<file path="config.mk">
export PLATFORM = ihp-sg13g2
export DESIGN_NAME = pixel_loader_flat
export DESIGN_NICKNAME = d
export VERILOG_FILES = /design/src/rtl/pixel_loader_pkg.sv /design/src/rtl/pixel_loader_if.sv /design/src/rtl/pixel_loader_idle_timer.sv /design/src/rtl/pixel_loader.sv /design/src/flat_wrapper.sv
export SDC_FILE = /design/constraint.sdc
export NUM_CORES = 1
export LEC_CHECK = 0
export BUFFER_PORTS_ARGS = -buffer_cell sg13g2_buf_4
export CAP_MARGIN = 10
export CORE_MARGIN = 17
export CORE_UTILIZATION = 57
export CTS_CLUSTER_DIAMETER = 150
export DETAILED_ROUTE_END_ITERATION = 7
export GPL_TIMING_DRIVEN = 0
export PLACE_DENSITY_LB_ADDON = 0.12
export SLEW_MARGIN = 25
export SYNTH_ARGS = -nofsm -noshare
export SYNTH_HDL_FRONTEND = slang
export SYNTH_SLANG_ARGS = --single-unit
</file>
<file path="constraint.sdc">
create_clock -name clk -period 1.8 [get_ports clk]
set_clock_uncertainty 0.15 [all_clocks]
set_input_delay 0.27 -clock clk [delete_from_list [all_inputs] [get_ports clk]]
set_output_delay 0.27 -clock clk [all_outputs]
set_load 0.01 [all_outputs]
</file>
<file path="src/rtl/pixel_loader_pkg.sv">
// pixel_loader_pkg: shared MNIST dimensions and the pixel quantisation rule.
package pixel_loader_pkg;
    localparam int MNIST_N_PIX = 784;
    localparam int PIX_W = 8;
    localparam int FC1_IN = MNIST_N_PIX;
    localparam int FC1_OUT = 128;
    localparam int FC2_OUT = 10;
    function automatic logic [PIX_W-1:0] quantise(input logic [PIX_W-1:0] d, input int shift);
        logic [PIX_W-1:0] q;
        q = d >> shift;
        return q > 8'd127 ? 8'd127 : q;
    endfunction
endpackage

</file>
<file path="src/rtl/pixel_loader_if.sv">
// pixel_loader_if: byte stream in, image-buffer writes and frame handshake out.
interface pixel_loader_if import pixel_loader_pkg::*; #(parameter int N_PIX = MNIST_N_PIX);
    localparam int AW = $clog2(N_PIX);
    logic s_valid;
    logic s_ready;
    logic [PIX_W-1:0] s_data;
    logic x_we;
    logic [AW-1:0] x_addr;
    logic signed [PIX_W-1:0] x_data;
    logic start;
    logic infer_done;
    logic [15:0] frame_cnt;
    logic err_timeout;
    modport master (
        output s_valid, s_data, infer_done,
        input s_ready, x_we, x_addr, x_data, start, frame_cnt, err_timeout
    );
    modport slave (
        input s_valid, s_data, infer_done,
        output s_ready, x_we, x_addr, x_data, start, frame_cnt, err_timeout
    );
endinterface

</file>
<file path="src/rtl/pixel_loader_idle_timer.sv">
// pixel_loader_idle_timer: counts enabled idle cycles, flags the TIMEOUT-th one.
module pixel_loader_idle_timer #(
    parameter int TIMEOUT = 1000000
) (
    input  logic clk,
    input  logic rst,
    input  logic clear,
    input  logic enable,
    output logic expire
);
    localparam int W = TIMEOUT > 1 ? $clog2(TIMEOUT) : 1;
    logic [W-1:0] cnt;
    assign expire = TIMEOUT != 0 && enable && !clear && cnt == W'(TIMEOUT - 1);
    always_ff @(posedge clk)
        if (rst || clear || expire) cnt <= '0;
        else if (enable) cnt <= cnt + W'(1);
endmodule

</file>
<file path="src/rtl/pixel_loader.sv">
// pixel_loader: streams uint8 pixels into the image buffer and hands complete frames to the FC layers.
module pixel_loader import pixel_loader_pkg::*; #(
    parameter int N_PIX = MNIST_N_PIX,
    parameter int PIX_SHIFT = 1,
    parameter int TIMEOUT = 1000000
) (
    input logic clk,
    input logic rst,
    pixel_loader_if.slave bus
);
    localparam int AW = $clog2(N_PIX);
    localparam logic [1:0] S_LOAD = 2'd0, S_START = 2'd1, S_WAIT = 2'd2;
    logic [1:0] state, next;
    logic [AW-1:0] pix_cnt;
    logic accept, last, expire;
    assign bus.s_ready = state == S_LOAD && !rst;
    assign accept = bus.s_valid && bus.s_ready;
    assign last = pix_cnt == AW'(N_PIX - 1);
    always_comb
        next = state == S_LOAD ? (accept && last ? S_START : S_LOAD) :
               state == S_START ? S_WAIT :
               state == S_WAIT ? (bus.infer_done ? S_LOAD : S_WAIT) : S_LOAD;
    // Timer only runs mid-frame; a byte in the expiry cycle clears it and wins.
    pixel_loader_idle_timer #(.TIMEOUT(TIMEOUT)) u_timer (
        .clk(clk),
        .rst(rst),
        .clear(accept || pix_cnt == '0 || state != S_LOAD),
        .enable(state == S_LOAD),
        .expire(expire)
    );
    always_ff @(posedge clk)
        if (rst) begin
            state <= S_LOAD;
            pix_cnt <= '0;
            bus.x_we <= 1'b0;
            bus.x_addr <= '0;
            bus.x_data <= '0;
            bus.start <= 1'b0;
            bus.err_timeout <= 1'b0;
            bus.frame_cnt <= '0;
        end else begin
            state <= next;
            bus.x_we <= accept;
            if (accept) begin
                bus.x_addr <= pix_cnt;
                bus.x_data <= $signed(quantise(bus.s_data, PIX_SHIFT));
            end
            bus.start <= state == S_START;
            bus.err_timeout <= expire;
            if (state == S_START) bus.frame_cnt <= bus.frame_cnt + 16'd1;
            pix_cnt <= accept ? (last ? '0 : pix_cnt + AW'(1)) : expire ? '0 : pix_cnt;
        end
endmodule

</file>
<file path="src/flat_wrapper.sv">
// flat-port wrapper written by rule: the top's interface ports become plain ports
module pixel_loader_flat import pixel_loader_pkg::*;
#(
    parameter int N_PIX = MNIST_N_PIX,
    parameter int PIX_SHIFT = 1,
    parameter int TIMEOUT = 1000000
)
  (clk, rst, bus_s_valid, bus_s_data, bus_infer_done, bus_s_ready, bus_x_we, bus_x_addr, bus_x_data, bus_start, bus_frame_cnt, bus_err_timeout);
  pixel_loader_if #(.N_PIX(N_PIX)) bus_i ();
  input logic clk;
  input logic rst;
  input wire logic [$bits(bus_i.s_valid)-1:0] bus_s_valid;
  input wire logic [$bits(bus_i.s_data)-1:0] bus_s_data;
  input wire logic [$bits(bus_i.infer_done)-1:0] bus_infer_done;
  output wire logic [$bits(bus_i.s_ready)-1:0] bus_s_ready;
  output wire logic [$bits(bus_i.x_we)-1:0] bus_x_we;
  output wire logic [$bits(bus_i.x_addr)-1:0] bus_x_addr;
  output wire logic [$bits(bus_i.x_data)-1:0] bus_x_data;
  output wire logic [$bits(bus_i.start)-1:0] bus_start;
  output wire logic [$bits(bus_i.frame_cnt)-1:0] bus_frame_cnt;
  output wire logic [$bits(bus_i.err_timeout)-1:0] bus_err_timeout;
  assign bus_i.s_valid = bus_s_valid;
  assign bus_i.s_data = bus_s_data;
  assign bus_i.infer_done = bus_infer_done;
  assign bus_s_ready = bus_i.s_ready;
  assign bus_x_we = bus_i.x_we;
  assign bus_x_addr = bus_i.x_addr;
  assign bus_x_data = bus_i.x_data;
  assign bus_start = bus_i.start;
  assign bus_frame_cnt = bus_i.frame_cnt;
  assign bus_err_timeout = bus_i.err_timeout;
  pixel_loader #(.N_PIX(N_PIX), .PIX_SHIFT(PIX_SHIFT), .TIMEOUT(TIMEOUT)) u_core (.clk(clk), .rst(rst), .bus(bus_i));
endmodule
</file>
Word level (Yosys, flattened, before mapping):

Index checks and enable logic that the tools add are counted.

* bits in registers: 69
* input port bits: 12
* output and inout port bits: 38

* add/subtract/negate cells: 3
* magnitude comparators: 1
* equality and inequality tests: 4
* multiplexer cells: 9
* reductions and logical operators: 15

Operators by type and width (count)
* 10-bit two-way mux: 3
* 20-bit by 1-bit adder with 20-bit output, second input constant: 1
* 20-bit == test, second input constant: 1
* 16-bit by 1-bit adder with 16-bit output, second input constant: 1
* 10-bit by 1-bit adder with 10-bit output, second input constant: 1
* 10-bit == test, second input constant: 1
* 10-bit zero test: 1
* 2-bit two-way mux: 4
* 7-bit > comparator, second input constant: 1
* 7-bit two-way mux: 1
* 1-bit logical AND: 5
* 1-bit logical OR: 4
* 2-bit nonzero test: 2
* 2-bit by 1-bit == test with 1-bit output, second input constant: 1
* 2-bit == test, second input constant: 1
* 1-bit zero test: 2
* 2-bit zero test: 1
* 1-bit two-way mux: 1

Depth between registers and ports, before layout:

Gate-level depths: netlist of run 1.

* depth in word-level cells: 10
* gate-level depth with buffers: 8
* gate-level depth less buffers: 6

Modules after synthesis:

From an unflattened synthesis of run 1, not the netlist that was laid out.

* cell total of the unflattened synthesis: 349
* area, all modules: 6183.4 um2

Modules (own cells, without submodules)
* pixel_loader: instances 1, cells each 246, area an instance 4274.7 um2, seq. area each 2351.5 um2
* pixel_loader_idle_timer: instances 1, cells each 103, area an instance 1908.7 um2, seq. area each 979.8 um2

Worst setup path before layout of run 1:

No wires, ideal clock.

* kind: input-to-reg
* start point: input rst
* end point: register u_core.pix_cnt[3]
* setup time: 0.139 ns
* arrival: 1.255 ns
* data required time: 1.511 ns
* setup slack: 0.256 ns
* stages on the path: 8
* path buffers: 3
* cell sequence: buf_2 nor3_1 nand2_1 inv_1 buf_2 buf_2 a21oi_1 nor4_1

* word-level cells in the longest chain between the ends: 9
* elaborated cells on any way between the ends: 10
* those cells by class: mux (1); reduce/logical (9)

RTL lines
* start, declared: line flat_wrapper.sv:11 `input logic rst;`
* 1-bit zero test (*): line pixel_loader.sv:16 `assign bus.s_ready = state == S_LOAD && !rst;`
* 1-bit logical AND (*): line pixel_loader.sv:16
* via bus_s_ready: line flat_wrapper.sv:15 `output wire logic [$bits(bus_i.s_ready)-1:0] bus_s_ready;`
* 1-bit logical AND (*): line pixel_loader.sv:17 `assign accept = bus.s_valid && bus.s_ready;`
* 1-bit logical OR (2 in a row): line pixel_loader.sv:27 `.clear(accept || pix_cnt == '0 || state != S_LOAD),`
* 1-bit zero test: line pixel_loader_idle_timer.sv:13 `assign expire = TIMEOUT != 0 && enable && !clear && cnt == W'(TIMEOUT - 1);`
* 1-bit logical AND (2 in a row): line pixel_loader_idle_timer.sv:13
* 2-bit nonzero test (no line)
* end signal, assigned: line pixel_loader.sv:51 `pix_cnt <= accept ? (last ? '0 : pix_cnt + AW'(1)) : expire ? '0 : pix_cnt;`
* end, declared: line pixel_loader.sv:14 `logic [AW-1:0] pix_cnt;`

The timed path passes the listed nets; every way through them passes the cells marked *.
A chain may end at the register's enable or synchronous reset.

Final worst setup path of run 1:

* start point: register u_core.state[0]
* end point: register u_core.pix_cnt[1]

* word-level cells in the longest chain between the ends: 9
* elaborated cells on any way between the ends: 11
* those cells by class: mux (1); reduce/logical (10)

RTL lines
* start, declared: line pixel_loader.sv:13 `logic [1:0] state, next;`
* start signal, assigned: line pixel_loader.sv:42 `state <= next;`
* 2-bit zero test: line pixel_loader.sv:16, pixel_loader.sv:28
* 1-bit logical AND: line pixel_loader.sv:16
* 1-bit logical AND: line pixel_loader.sv:17
* 1-bit logical OR (2 in a row): line pixel_loader.sv:27
* 1-bit zero test: line pixel_loader_idle_timer.sv:13
* 1-bit logical AND (2 in a row): line pixel_loader_idle_timer.sv:13
* 2-bit nonzero test (no line)

Parallel ways exist; a longest one is shown, timed or not.

==> results of run 1 <==
-- critical path, stage by stage, from the launching register on --
cell and delay [ns]:
sg13g2_dfrbpq_1 0.22, sg13g2_nor3_2 0.15, sg13g2_nand2_1 0.11, sg13g2_buf_2 0.14
sg13g2_inv_1 0.05, sg13g2_buf_2 0.08, sg13g2_buf_1 0.15, sg13g2_buf_2 0.13
sg13g2_buf_2 0.12, sg13g2_o21ai_1 0.10, sg13g2_nor4_2 0.12
-- how the worst max path moves through the flow --
stage / endpoint / slack [ns] / cells after the start
2_1_floorplan: u_core.pix_cnt[3] / 0.26 / 8
6_report: u_core.pix_cnt[1] / 0.13 / 10
5_1_grt: u_core.pix_cnt[1] / 0.01 / 10
3_3_place_gp: u_core.pix_cnt[2] / 0.04 / 8
3_5_place_dp: u_core.pix_cnt[1] / -0.32 / 12
4_1_cts: u_core.u_timer.cnt[18] / 0.02 / 5
-- cell type report --
type / instances / share of cell area (%)
buffer: 12 / 1.19
clock buffer: 17 / 5.05
clock inverter: 12 / 0.842
inverter: 9 / 0.632
multi-input combinational: 239 / 30.7
sequential: 68 / 42.9
tie: 69 / 6.46
timing repair buffer: 72 / 12.1
-- timing repair --
item,in CTS,in global routing
pin swaps,0,2
hold endpoints to repair,8,0
hold buffers,8,0
setup endpoints to repair,2,22
gates resized for setup,1,6
setup buffers,0,4
-- power breakdown --
group / internal (mW) / switching, mW / total (mW)
Clock: 0.688 / 0.419 / 1.11
Combinational: 0.0501 / 0.0668 / 0.117
Sequential: 2.06 / 0.00880 / 2.07
Total: 2.80 / 0.495 / 3.30
-- cell usage in the layout (no fill, tap or decap), types with 2 or more instances in the layout --
cell type,instances
sg13g2_nand2b_1,6
sg13g2_or3_1,3
sg13g2_buf_8,16
sg13g2_inv_1,21
sg13g2_and3_1,6
sg13g2_nand3b_1,2
sg13g2_a21oi_1,8
sg13g2_nor3_1,2
sg13g2_dfrbpq_1,68
sg13g2_xor2_1,24
sg13g2_buf_4,48
sg13g2_nand3_1,21
sg13g2_or4_1,3
sg13g2_buf_2,6
sg13g2_nand4_1,7
sg13g2_dlygate4sd3_1,8
sg13g2_nand2_1,43
sg13g2_nor4_2,4
sg13g2_o21ai_1,28
sg13g2_and4_1,5
sg13g2_and2_1,5
sg13g2_buf_1,23
sg13g2_nor2_1,47
sg13g2_xnor2_1,11
sg13g2_tiehi,68
sg13g2_nor4_1,9
-- flip-flops by register name, indices dropped and copies added, names as in the netlist --
name	count
u_core.pix_cnt	10
u_core.bus.frame_cnt	16
u_core.state	2
u_core.bus.x_we	1
u_core.bus.x_addr	10
u_core.bus.x_data	7
u_core.bus.err_timeout	1
u_core.bus.start	1
u_core.u_timer.cnt	20
-- kinds of logic (layout without fill, tap and decap cells) --
family | after synthesis | after routing | synth area share [%]
multiplexers | 1 | 1 | 0.311
AND/OR/NAND/NOR | 165 | 165 | 25.2
AO/OA/AOI/OAI | 38 | 38 | 6.06
other | 2 | 69 | 0.248
buffers and inverters | 21 | 122 | 2.42
XOR/XNOR | 35 | 35 | 8.70
flip-flops | 68 | 68 | 57.0
-- metal layers --
| layer | global-route usage, % | share of wire, % | vias up | routed length [um] |
|---|---|---|---|---|
| Metal2 | 21.5 | 58 | 1173 | 5850 |
| Metal4 | 0 | 3.4 | 4 | 342 |
| Metal3 | 11.5 | 39 | 83 | 3910 |
| Metal5 | 0 | 0.040 | - | 4 |
| Metal1 | - | - | 1429 | - |
==> impl_metrics.toml, run 1 <==
[status]
run_status = "finished with violations"
failed_checks = "fanout limit"

[timing]
fanout_violations = 1
report.final.setup_viol = 0
tns_ns = 0
maxClockFrequency_mhz = 599
worst-slew-pin-transition_ns = 0.251
hold_viol_final = 0
report.final.slew_viol_count = 0
final.min_clock_period_ns = 1.67
hold_slack_ns = 0.0155
fin_ws_ns = 0.131
unrepaired_setup_endpoints_after_global_routing = "false"
max_slew_margin_pct = 90.0
period_share_pct = 92.7

[floorplan]
dieWidth_um = 135
placement_rows = 26
initial_core_util_pct = 59.0
die_y_um = 135
core_area_um2 = 9910
io-pin-count = 50
tapcell.inserted = 0
fp.dieArea_um2 = 18300

[synthesis]
synth_top_flop_cell = "sg13g2_dfrbpq_1"
synth_commonest_cells = "sg13g2_dfrbpq_1 (68), sg13g2_nor2_1 (47), sg13g2_nand2_1 (43)"
yosysTopAreaCell = "sg13g2_dfrbpq_1"
ys_ff_latch = 68
synth.lib_cells_used.distinct = 28
average_cell_area_after_synthesis_um2 = 17.7
post_synthesis_instance_area_um2 = 5840
synth.yosys.seq_area_share_pct = 57.0
synthTopCellsByArea = "sg13g2_dfrbpq_1 (57%), sg13g2_xor2_1 (6.0%), sg13g2_nor2_1 (5.8%), sg13g2_nand2_1 (5.3%), sg13g2_o21ai_1 (4.3%)"
synthCells = 330
synth.top_cell.area_share_pct = 57.0
post-synth-top-count-cell = "sg13g2_dfrbpq_1"
yosys_warnings = 1

[global_routing]
first_global_vias = 2710
grt_pass1_wl_um = 16500
global_route.usage.total_pct = 7.96
leftover_overflow_at_the_end_of_global_routing = 0
grt_start_max_net_pins = 17
grt_antenna_before_repair = 0

[finish]
multi_input_comb_area_um2 = 2380
finish.cell_count_without_fillers = 498
antenna_cell_count = 0
filler_cell_count = 402
sequential_cell_area_um2 = 3330
drive_above_1_share_pct = 15.1
areaGrowthSynthToFinish_pct = 32.8
final_area_um2 = 7760
final_core_util_pct = 78.3
layout_net_count = 500

[placed_design]
post-place-ws_ns = -0.323
area_post_placement_um2 = 7100
portBuffers = 46
routabilityCongestion = 0.454
placed_cells_incl_taps = 457
detailedPlacementHpwl_um = 7710

[critical_path]
r2r.worst_path.cells = 10
timing.critical_path.arrival_ns = 1.70
worst-endpoint-required_ns = 1.83
crit_type = "register to register"
path_max_fanout = 8
rr_startpoint = "u_core.state[0]"
setup.reg_to_reg.worst_slack_ns = 0.13
critPathLaunch = "u_core.state[0]"
start_kind = "register"
timing.rr.end = "u_core.pix_cnt[1]"
crit_path_end_kind = "register"

[detailed_routing]
drc = 0
routedWlPerCell_um = 20.3
route.vias.total = 2689
drtIter0Drc = 211
detail_route.first_pass.iterations = 4
postRouteAntennaNets = 0
postRouteWirelength_um = 10100
routed_via_density = 5.40

[pwr]
fin_total_pwr_mw = 3.30
max-vdd-ir-drop_uv = 4690
p_leak_nw = 185
power_density_nw_per_um2 = 425

[clocking]
clock_sink_count = 68
clk-insertion-delay-late_ns = 0.33
number_of_buffers_added_by_the_clock_tree_synthesis_step = 17
cts_tree = "done"
cts.clk_slew.worst_paths_ns = 0.03
cts.root.buffer_cell = "sg13g2_buf_4"
ctsHtreeMaxLevel = 4
clock_path_buffers = 2

[job]
drv.max_cap_violation_count = 0

[worst_hold_path]
timing.hold.worst.class = "primary input to register"
min-delay-start = "rst"
hold_end = "u_core.bus.frame_cnt[9]"
hold_path_stages = 3
Power figures use the tool's default switching activity.
==> run 2: changes to the inputs <==
--- a/config.mk
+++ b/config.mk
@@ -7,6 +7,7 @@
 export LEC_CHECK = 0
 export BUFFER_PORTS_ARGS = -buffer_cell sg13g2_buf_4
 export CAP_MARGIN = 10
+export CORE_ASPECT_RATIO = 0.75
 export CORE_MARGIN = 17
 export CORE_UTILIZATION = 57
 export CTS_CLUSTER_DIAMETER = 150
@@ -17,3 +18,4 @@
 export SYNTH_ARGS = -nofsm -noshare
 export SYNTH_HDL_FRONTEND = slang
 export SYNTH_SLANG_ARGS = --single-unit
+export TNS_END_PERCENT = 1
==> run 2 against run 1 <==
  * The run still ends with fanout limit unresolved
  * Largest cell class unchanged
  * Critical endpoint is now u_core.pix_cnt[3]
  * Maximum frequency decreased by 3.0%
  * Cell count decreased by 0.20%
  * Clock power about the same
  * Flip-flop and latch count unchanged
  * Highest routed layer unchanged
  * Combinational power increased by 3%
==> impl_metrics.toml, run 2 (synthesized netlist as in run 1, its figures left out) <==
[global_routing]
grt_start_max_net_pins = 17
grt_pass1_wl_um = 16700
first_global_vias = 2718
grt_antenna_before_repair = 0
global_route.usage.total_pct = 8.14
leftover_overflow_at_the_end_of_global_routing = 0

[floorplan]
dieWidth_um = 151
io-pin-count = 50
die_y_um = 122
tapcell.inserted = 0
initial_core_util_pct = 60.5
fp.dieArea_um2 = 18400
placement_rows = 22
core_area_um2 = 9660

[clocking]
clock_sink_count = 68
clock_path_buffers = 2
ctsHtreeMaxLevel = 4
cts.root.buffer_cell = "sg13g2_buf_4"
cts.clk_slew.worst_paths_ns = 0.03
cts_tree = "done"
clk-insertion-delay-late_ns = 0.33
number_of_buffers_added_by_the_clock_tree_synthesis_step = 17

[timing]
worst-slew-pin-transition_ns = 0.389
hold_viol_final = 0
max_slew_margin_pct = 84.5
tns_ns = 0
final.min_clock_period_ns = 1.72
maxClockFrequency_mhz = 581
unrepaired_setup_endpoints_after_global_routing = "true"
report.final.setup_viol = 0
report.final.slew_viol_count = 0
fanout_violations = 1
period_share_pct = 95.6

[critical_path]
max_stage_delay_on_crit_path_ns = 0.24
r2r.worst_path.cells = 10
worst-endpoint-required_ns = 1.83
path_max_fanout = 8
cp_cell_sequence = "nor3_2 -> nand2_1 -> buf_2 -> inv_1 -> buf_2 -> buf_2 -> buf_2 -> buf_2 -> a21oi_1 -> nor4_2"
crit_type = "register to register"
crit_slowest_cell = "sg13g2_dfrbpq_1"
crit_path_end_kind = "register"
timing.critical_path.arrival_ns = 1.75
rr_startpoint = "u_core.state[0]"
cp_top_family = "buffers and inverters"
critPathMostFrequentCell = "sg13g2_buf_2"
timing.rr.end = "u_core.pix_cnt[3]"
timing.critical_path.buf_inv = 6
setup.reg_to_reg.worst_slack_ns = 0.08
start_kind = "register"

[worst_hold_path]
timing.hold.worst.class = "primary input to register"
min-delay-start = "rst"
hold_path_stages = 3
hold_end = "u_core.bus.start"

[pwr]
p_leak_nw = 173
max-vdd-ir-drop_uv = 4760
power_density_nw_per_um2 = 426
fin_total_pwr_mw = 3.31

[status]
run_status = "finished with violations"
failed_checks = "fanout limit"

[placed_design]
placed_cells_incl_taps = 457
routabilityCongestion = 0.446
area_post_placement_um2 = 7100
portBuffers = 46
detailedPlacementHpwl_um = 7870

[detailed_routing]
drtIter0Drc = 112
routedWlPerCell_um = 21.3
postRouteWirelength_um = 10600
route.vias.total = 2668
postRouteAntennaNets = 0
routed_via_density = 5.37
detail_route.first_pass.iterations = 4
drc = 0

[finish]
finish.cell_count_without_fillers = 497
layout_common_cells = "sg13g2_dfrbpq_1 (68), sg13g2_tiehi (68), sg13g2_buf_4 (48)"
largest_reg_flops = 20
sequential_cell_area_um2 = 3330
reg.largest.list = "u_core.u_timer.cnt: 20 flops, u_core.bus.frame_cnt: 16 flops"
layout_net_count = 499
final_area_um2 = 7760
filler_cell_count = 371
areaGrowthSynthToFinish_pct = 32.8
antenna_cell_count = 0
final_core_util_pct = 80.3
multi_input_comb_area_um2 = 2370
drive_above_1_share_pct = 15.1
largest_register = "u_core.u_timer.cnt"

[job]
drv.max_cap_violation_count = 0
-- run 2: cell types whose count changed in the layout (fill, tap and decap cells not counted) --
cell                  change
sg13g2_buf_2              +1
sg13g2_nor4_1             +1
sg13g2_buf_1              -4
sg13g2_dlygate4sd3_1      +2
sg13g2_nor4_2             -1
-- run 2: timing repair --
action | 4_1_cts | 5_1_grt
endpoints found under the hold margin | 8 | 2
setup buffers | 1 | 0
endpoints found under the setup margin | 15 | 13
hold buffers | 8 | 2
pin swaps | 1 | 2
gates cloned | 0 | 0
gates resized for setup | 3 | 3
-- run 2: routing by layer --
metal | vias to the layer above | routed length, um | GRT usage, %
Metal5 | - | 28 | 0
Metal4 | 3 | 239 | 0
Metal3 | 51 | 4080 | 11.9
Metal2 | 1179 | 6250 | 21.9
Metal1 | 1435 | - | -
-- run 2: worst max-delay path by stage --
stage | end | start | slack, ns | depth (start not counted)
2_1_floorplan | u_core.pix_cnt[3] | rst | 0.26 | 8
3_3_place_gp | u_core.pix_cnt[3] | rst | 0.04 | 8
3_5_place_dp | u_core.pix_cnt[3] | rst | -0.43 | 12
4_1_cts | u_core.pix_cnt[3] | u_core.state[0] | 0.02 | 10
5_1_grt | u_core.pix_cnt[3] | u_core.state[0] | -0.05 | 10
6_report | u_core.pix_cnt[3] | u_core.state[0] | 0.08 | 10
-- run 2: cell type report --
class	instances	area share (%)
Sequential cell	68	42.9
Multi-Input combinational cell	239	30.6
Clock buffer	17	5.05
Tie cell	69	6.45
Buffer	12	1.19
Timing Repair Buffer	71	12.3
Inverter	9	0.631
Clock inverter	12	0.842
-- run 2: tightest hold or removal path: stages --
cell	delay (ns)
sg13g2_buf_2	0.07
sg13g2_buf_1	0.09
sg13g2_nor2_1	0.04
-- run 2: where the power goes --
part	internal [mW]	switching, mW	total (mW)
Combinational	0.0521	0.0693	0.121
Sequential	2.06	0.00860	2.07
Clock	0.689	0.424	1.11
-- run 2: metrics by stage --
stage                     hold slack, ns  worst slack [ns]
after global routing              0.0195           -0.0539
after global placement             0.128            0.0402
after detailed placement           0.139            -0.430
after floorplan                    0.140             0.256
final                             0.0289            0.0796
after CTS                        0.00226            0.0246
==> run 3: changes to the inputs <==
--- a/config.mk
+++ b/config.mk
@@ -5,11 +5,12 @@
 export SDC_FILE = /design/constraint.sdc
 export NUM_CORES = 1
 export LEC_CHECK = 0
-export BUFFER_PORTS_ARGS = -buffer_cell sg13g2_buf_4
+export BUFFER_PORTS_ARGS = -buffer_cell sg13g2_buf_2
 export CAP_MARGIN = 10
 export CORE_ASPECT_RATIO = 0.75
 export CORE_MARGIN = 17
 export CORE_UTILIZATION = 57
+export CTS_BUF_LIST = sg13g2_buf_4 sg13g2_buf_8 sg13g2_buf_16
 export CTS_CLUSTER_DIAMETER = 150
 export DETAILED_ROUTE_END_ITERATION = 7
 export GPL_TIMING_DRIVEN = 0
==> run 3 against run 2 <==
  * The run still ends with fanout limit unresolved
  * Maximum frequency is 2.7% higher
  * Largest power group unchanged
  * Cell count grew 0.20%
  * Critical path type unchanged
  * Largest cell class unchanged
  * Highest routed layer unchanged
  * Power increased by 23%
  * Hold slack improved by 0.016 ns
  * Global-route usage increased by 0.061 points
  * Critical path depth is 4 lower
  * Combinational power is 9% lower
==> impl_metrics.toml, run 3 (synthesized netlist as in run 1, its figures left out) <==
[status]
run_status = "finished with violations"
failed_checks = "fanout limit"

[floorplan]
io-pin-count = 50
tapcell.inserted = 0
dieWidth_um = 151
die_y_um = 122
initial_core_util_pct = 60.5
core_area_um2 = 9660
placement_rows = 22
fp.dieArea_um2 = 18400

[job]
drv.max_cap_violation_count = 0

[critical_path]
path_max_fanout = 8
crit_path_end_kind = "register"
timing.critical_path.arrival_ns = 1.84
critPathLaunch = "u_core.u_timer.cnt[3]"
start_kind = "register"
crit_type = "register to register"
rr_startpoint = "u_core.u_timer.cnt[3]"
setup.reg_to_reg.worst_slack_ns = 0.12
timing.rr.end = "u_core.u_timer.cnt[18]"
worst-endpoint-required_ns = 1.97
timing.critical_path.to = "u_core.u_timer.cnt[18]"
r2r.worst_path.cells = 6

[worst_hold_path]
timing.hold.worst.class = "primary input to register"

[detailed_routing]
routedWlPerCell_um = 21.4
postRouteAntennaNets = 0
postRouteWirelength_um = 10600
drc = 0
routed_via_density = 5.43
detail_route.first_pass.iterations = 4
route.vias.total = 2706
drtIter0Drc = 124

[global_routing]
first_global_vias = 2687
global_route.usage.total_pct = 8.20
leftover_overflow_at_the_end_of_global_routing = 0
grt_pass1_wl_um = 16700
grt_start_max_net_pins = 17
grt_antenna_before_repair = 0

[timing]
hold_slack_ns = 0.0453
maxClockFrequency_mhz = 597
unrepaired_setup_endpoints_after_global_routing = "true"
report.final.slew_viol_count = 0
report.final.setup_viol = 0
fin_ws_ns = 0.125
hold_viol_final = 0
final.min_clock_period_ns = 1.68
fanout_violations = 1
max_slew_margin_pct = 85.4
worst-slew-pin-transition_ns = 0.366
period_share_pct = 93.1

[placed_design]
placed_cells_incl_taps = 457
portBuffers = 46
detailedPlacementHpwl_um = 7520
post-place-ws_ns = -0.310
area_post_placement_um2 = 6850
routabilityCongestion = 0.446

[finish]
largest_reg_flops = 20
layout_net_count = 500
layout_common_cells = "sg13g2_dfrbpq_1 (68), sg13g2_tiehi (68), sg13g2_buf_2 (53)"
areaGrowthSynthToFinish_pct = 34.5
largest_register = "u_core.u_timer.cnt"
final_area_um2 = 7860
drive_above_1_share_pct = 14.9
reg.largest.list = "u_core.u_timer.cnt: 20 flops, u_core.bus.frame_cnt: 16 flops"
antenna_cell_count = 0
finish.cell_count_without_fillers = 498

[clocking]
cts.clk_slew.worst_paths_ns = 0.04
clock_path_buffers = 2
number_of_buffers_added_by_the_clock_tree_synthesis_step = 17
cts.root.buffer_cell = "sg13g2_buf_4"
clock_sink_count = 68
cts_tree = "done"
ctsHtreeMaxLevel = 4
clk-insertion-delay-late_ns = 0.45

[pwr]
power_density_nw_per_um2 = 520
p_leak_nw = 171
fin_total_pwr_mw = 4.08
max-vdd-ir-drop_uv = 9250
-- run 3: changes by cell type in the layout (fill, tap and decap cells not counted), sizes merged --
cell | previous run | this run
buf | 90 | 91
-- run 3: timing repair --
item	in CTS	in global routing
pin swaps	0	2
resized for setup	1	4
endpoints found under the setup margin	3	11
setup buffers	0	2
cloned	0	0
hold buffers	10	0
hold endpoints to repair	12	0
-- run 3: area by class of cell --
class	count	area [um^2]
buffer	12	92.5
clock buffer	17	740
clock inverter	12	65.3
fill	355	1800
inverter	9	49.0
multi-input combinational	239	2370
sequential	68	3330
tie	69	501
timing repair buffer	72	704
-- run 3: critical path, cell delays in order, from the launching register on --
cell	delay [ns]
sg13g2_dfrbpq_1	0.23
sg13g2_nand4_1	0.22
sg13g2_nor4_2	0.36
sg13g2_nand4_1	0.21
sg13g2_buf_2	0.14
sg13g2_or3_1	0.14
sg13g2_a21oi_1	0.09
-- run 3: worst min path at each step --
stage,to,slack [ns],cells after the start,startpoint
after floorplan,u_core.u_timer.cnt[18],0.14,2,u_core.u_timer.cnt[18]
after global placement,u_core.bus.x_addr[4],0.12,2,u_core.bus.x_addr[4]
after detailed placement,u_core.bus.x_addr[4],0.13,2,u_core.bus.x_addr[4]
after CTS,u_core.pix_cnt[9],0.03,3,rst
after global routing,u_core.pix_cnt[9],0.04,3,rst
final,u_core.pix_cnt[9],0.05,3,rst
-- run 3: metrics by stage --
stage	utilization (%)	TNS (ns)
detailed placement	70.9	-3.27
global route	81.3	-0.0166
floorplan	-	0
global placement	69.8	0
finish	81.3	0
CTS	81.0	-0.00559
-- run 3: where the power goes --
part	internal (mW)	switching [mW]
clock	1.37	0.526
sequential	2.06	0.00854
combinational	0.0419	0.0682
total	3.48	0.603
-- run 3: routing by layer --
layer	global-route usage [%]	vias to the layer above	wire length, um
Metal3	11.0	60	3970
Metal2	23.2	1207	6410
Metal4	0.153	3	233
Metal5	0	-	12
Metal1	-	1436	-
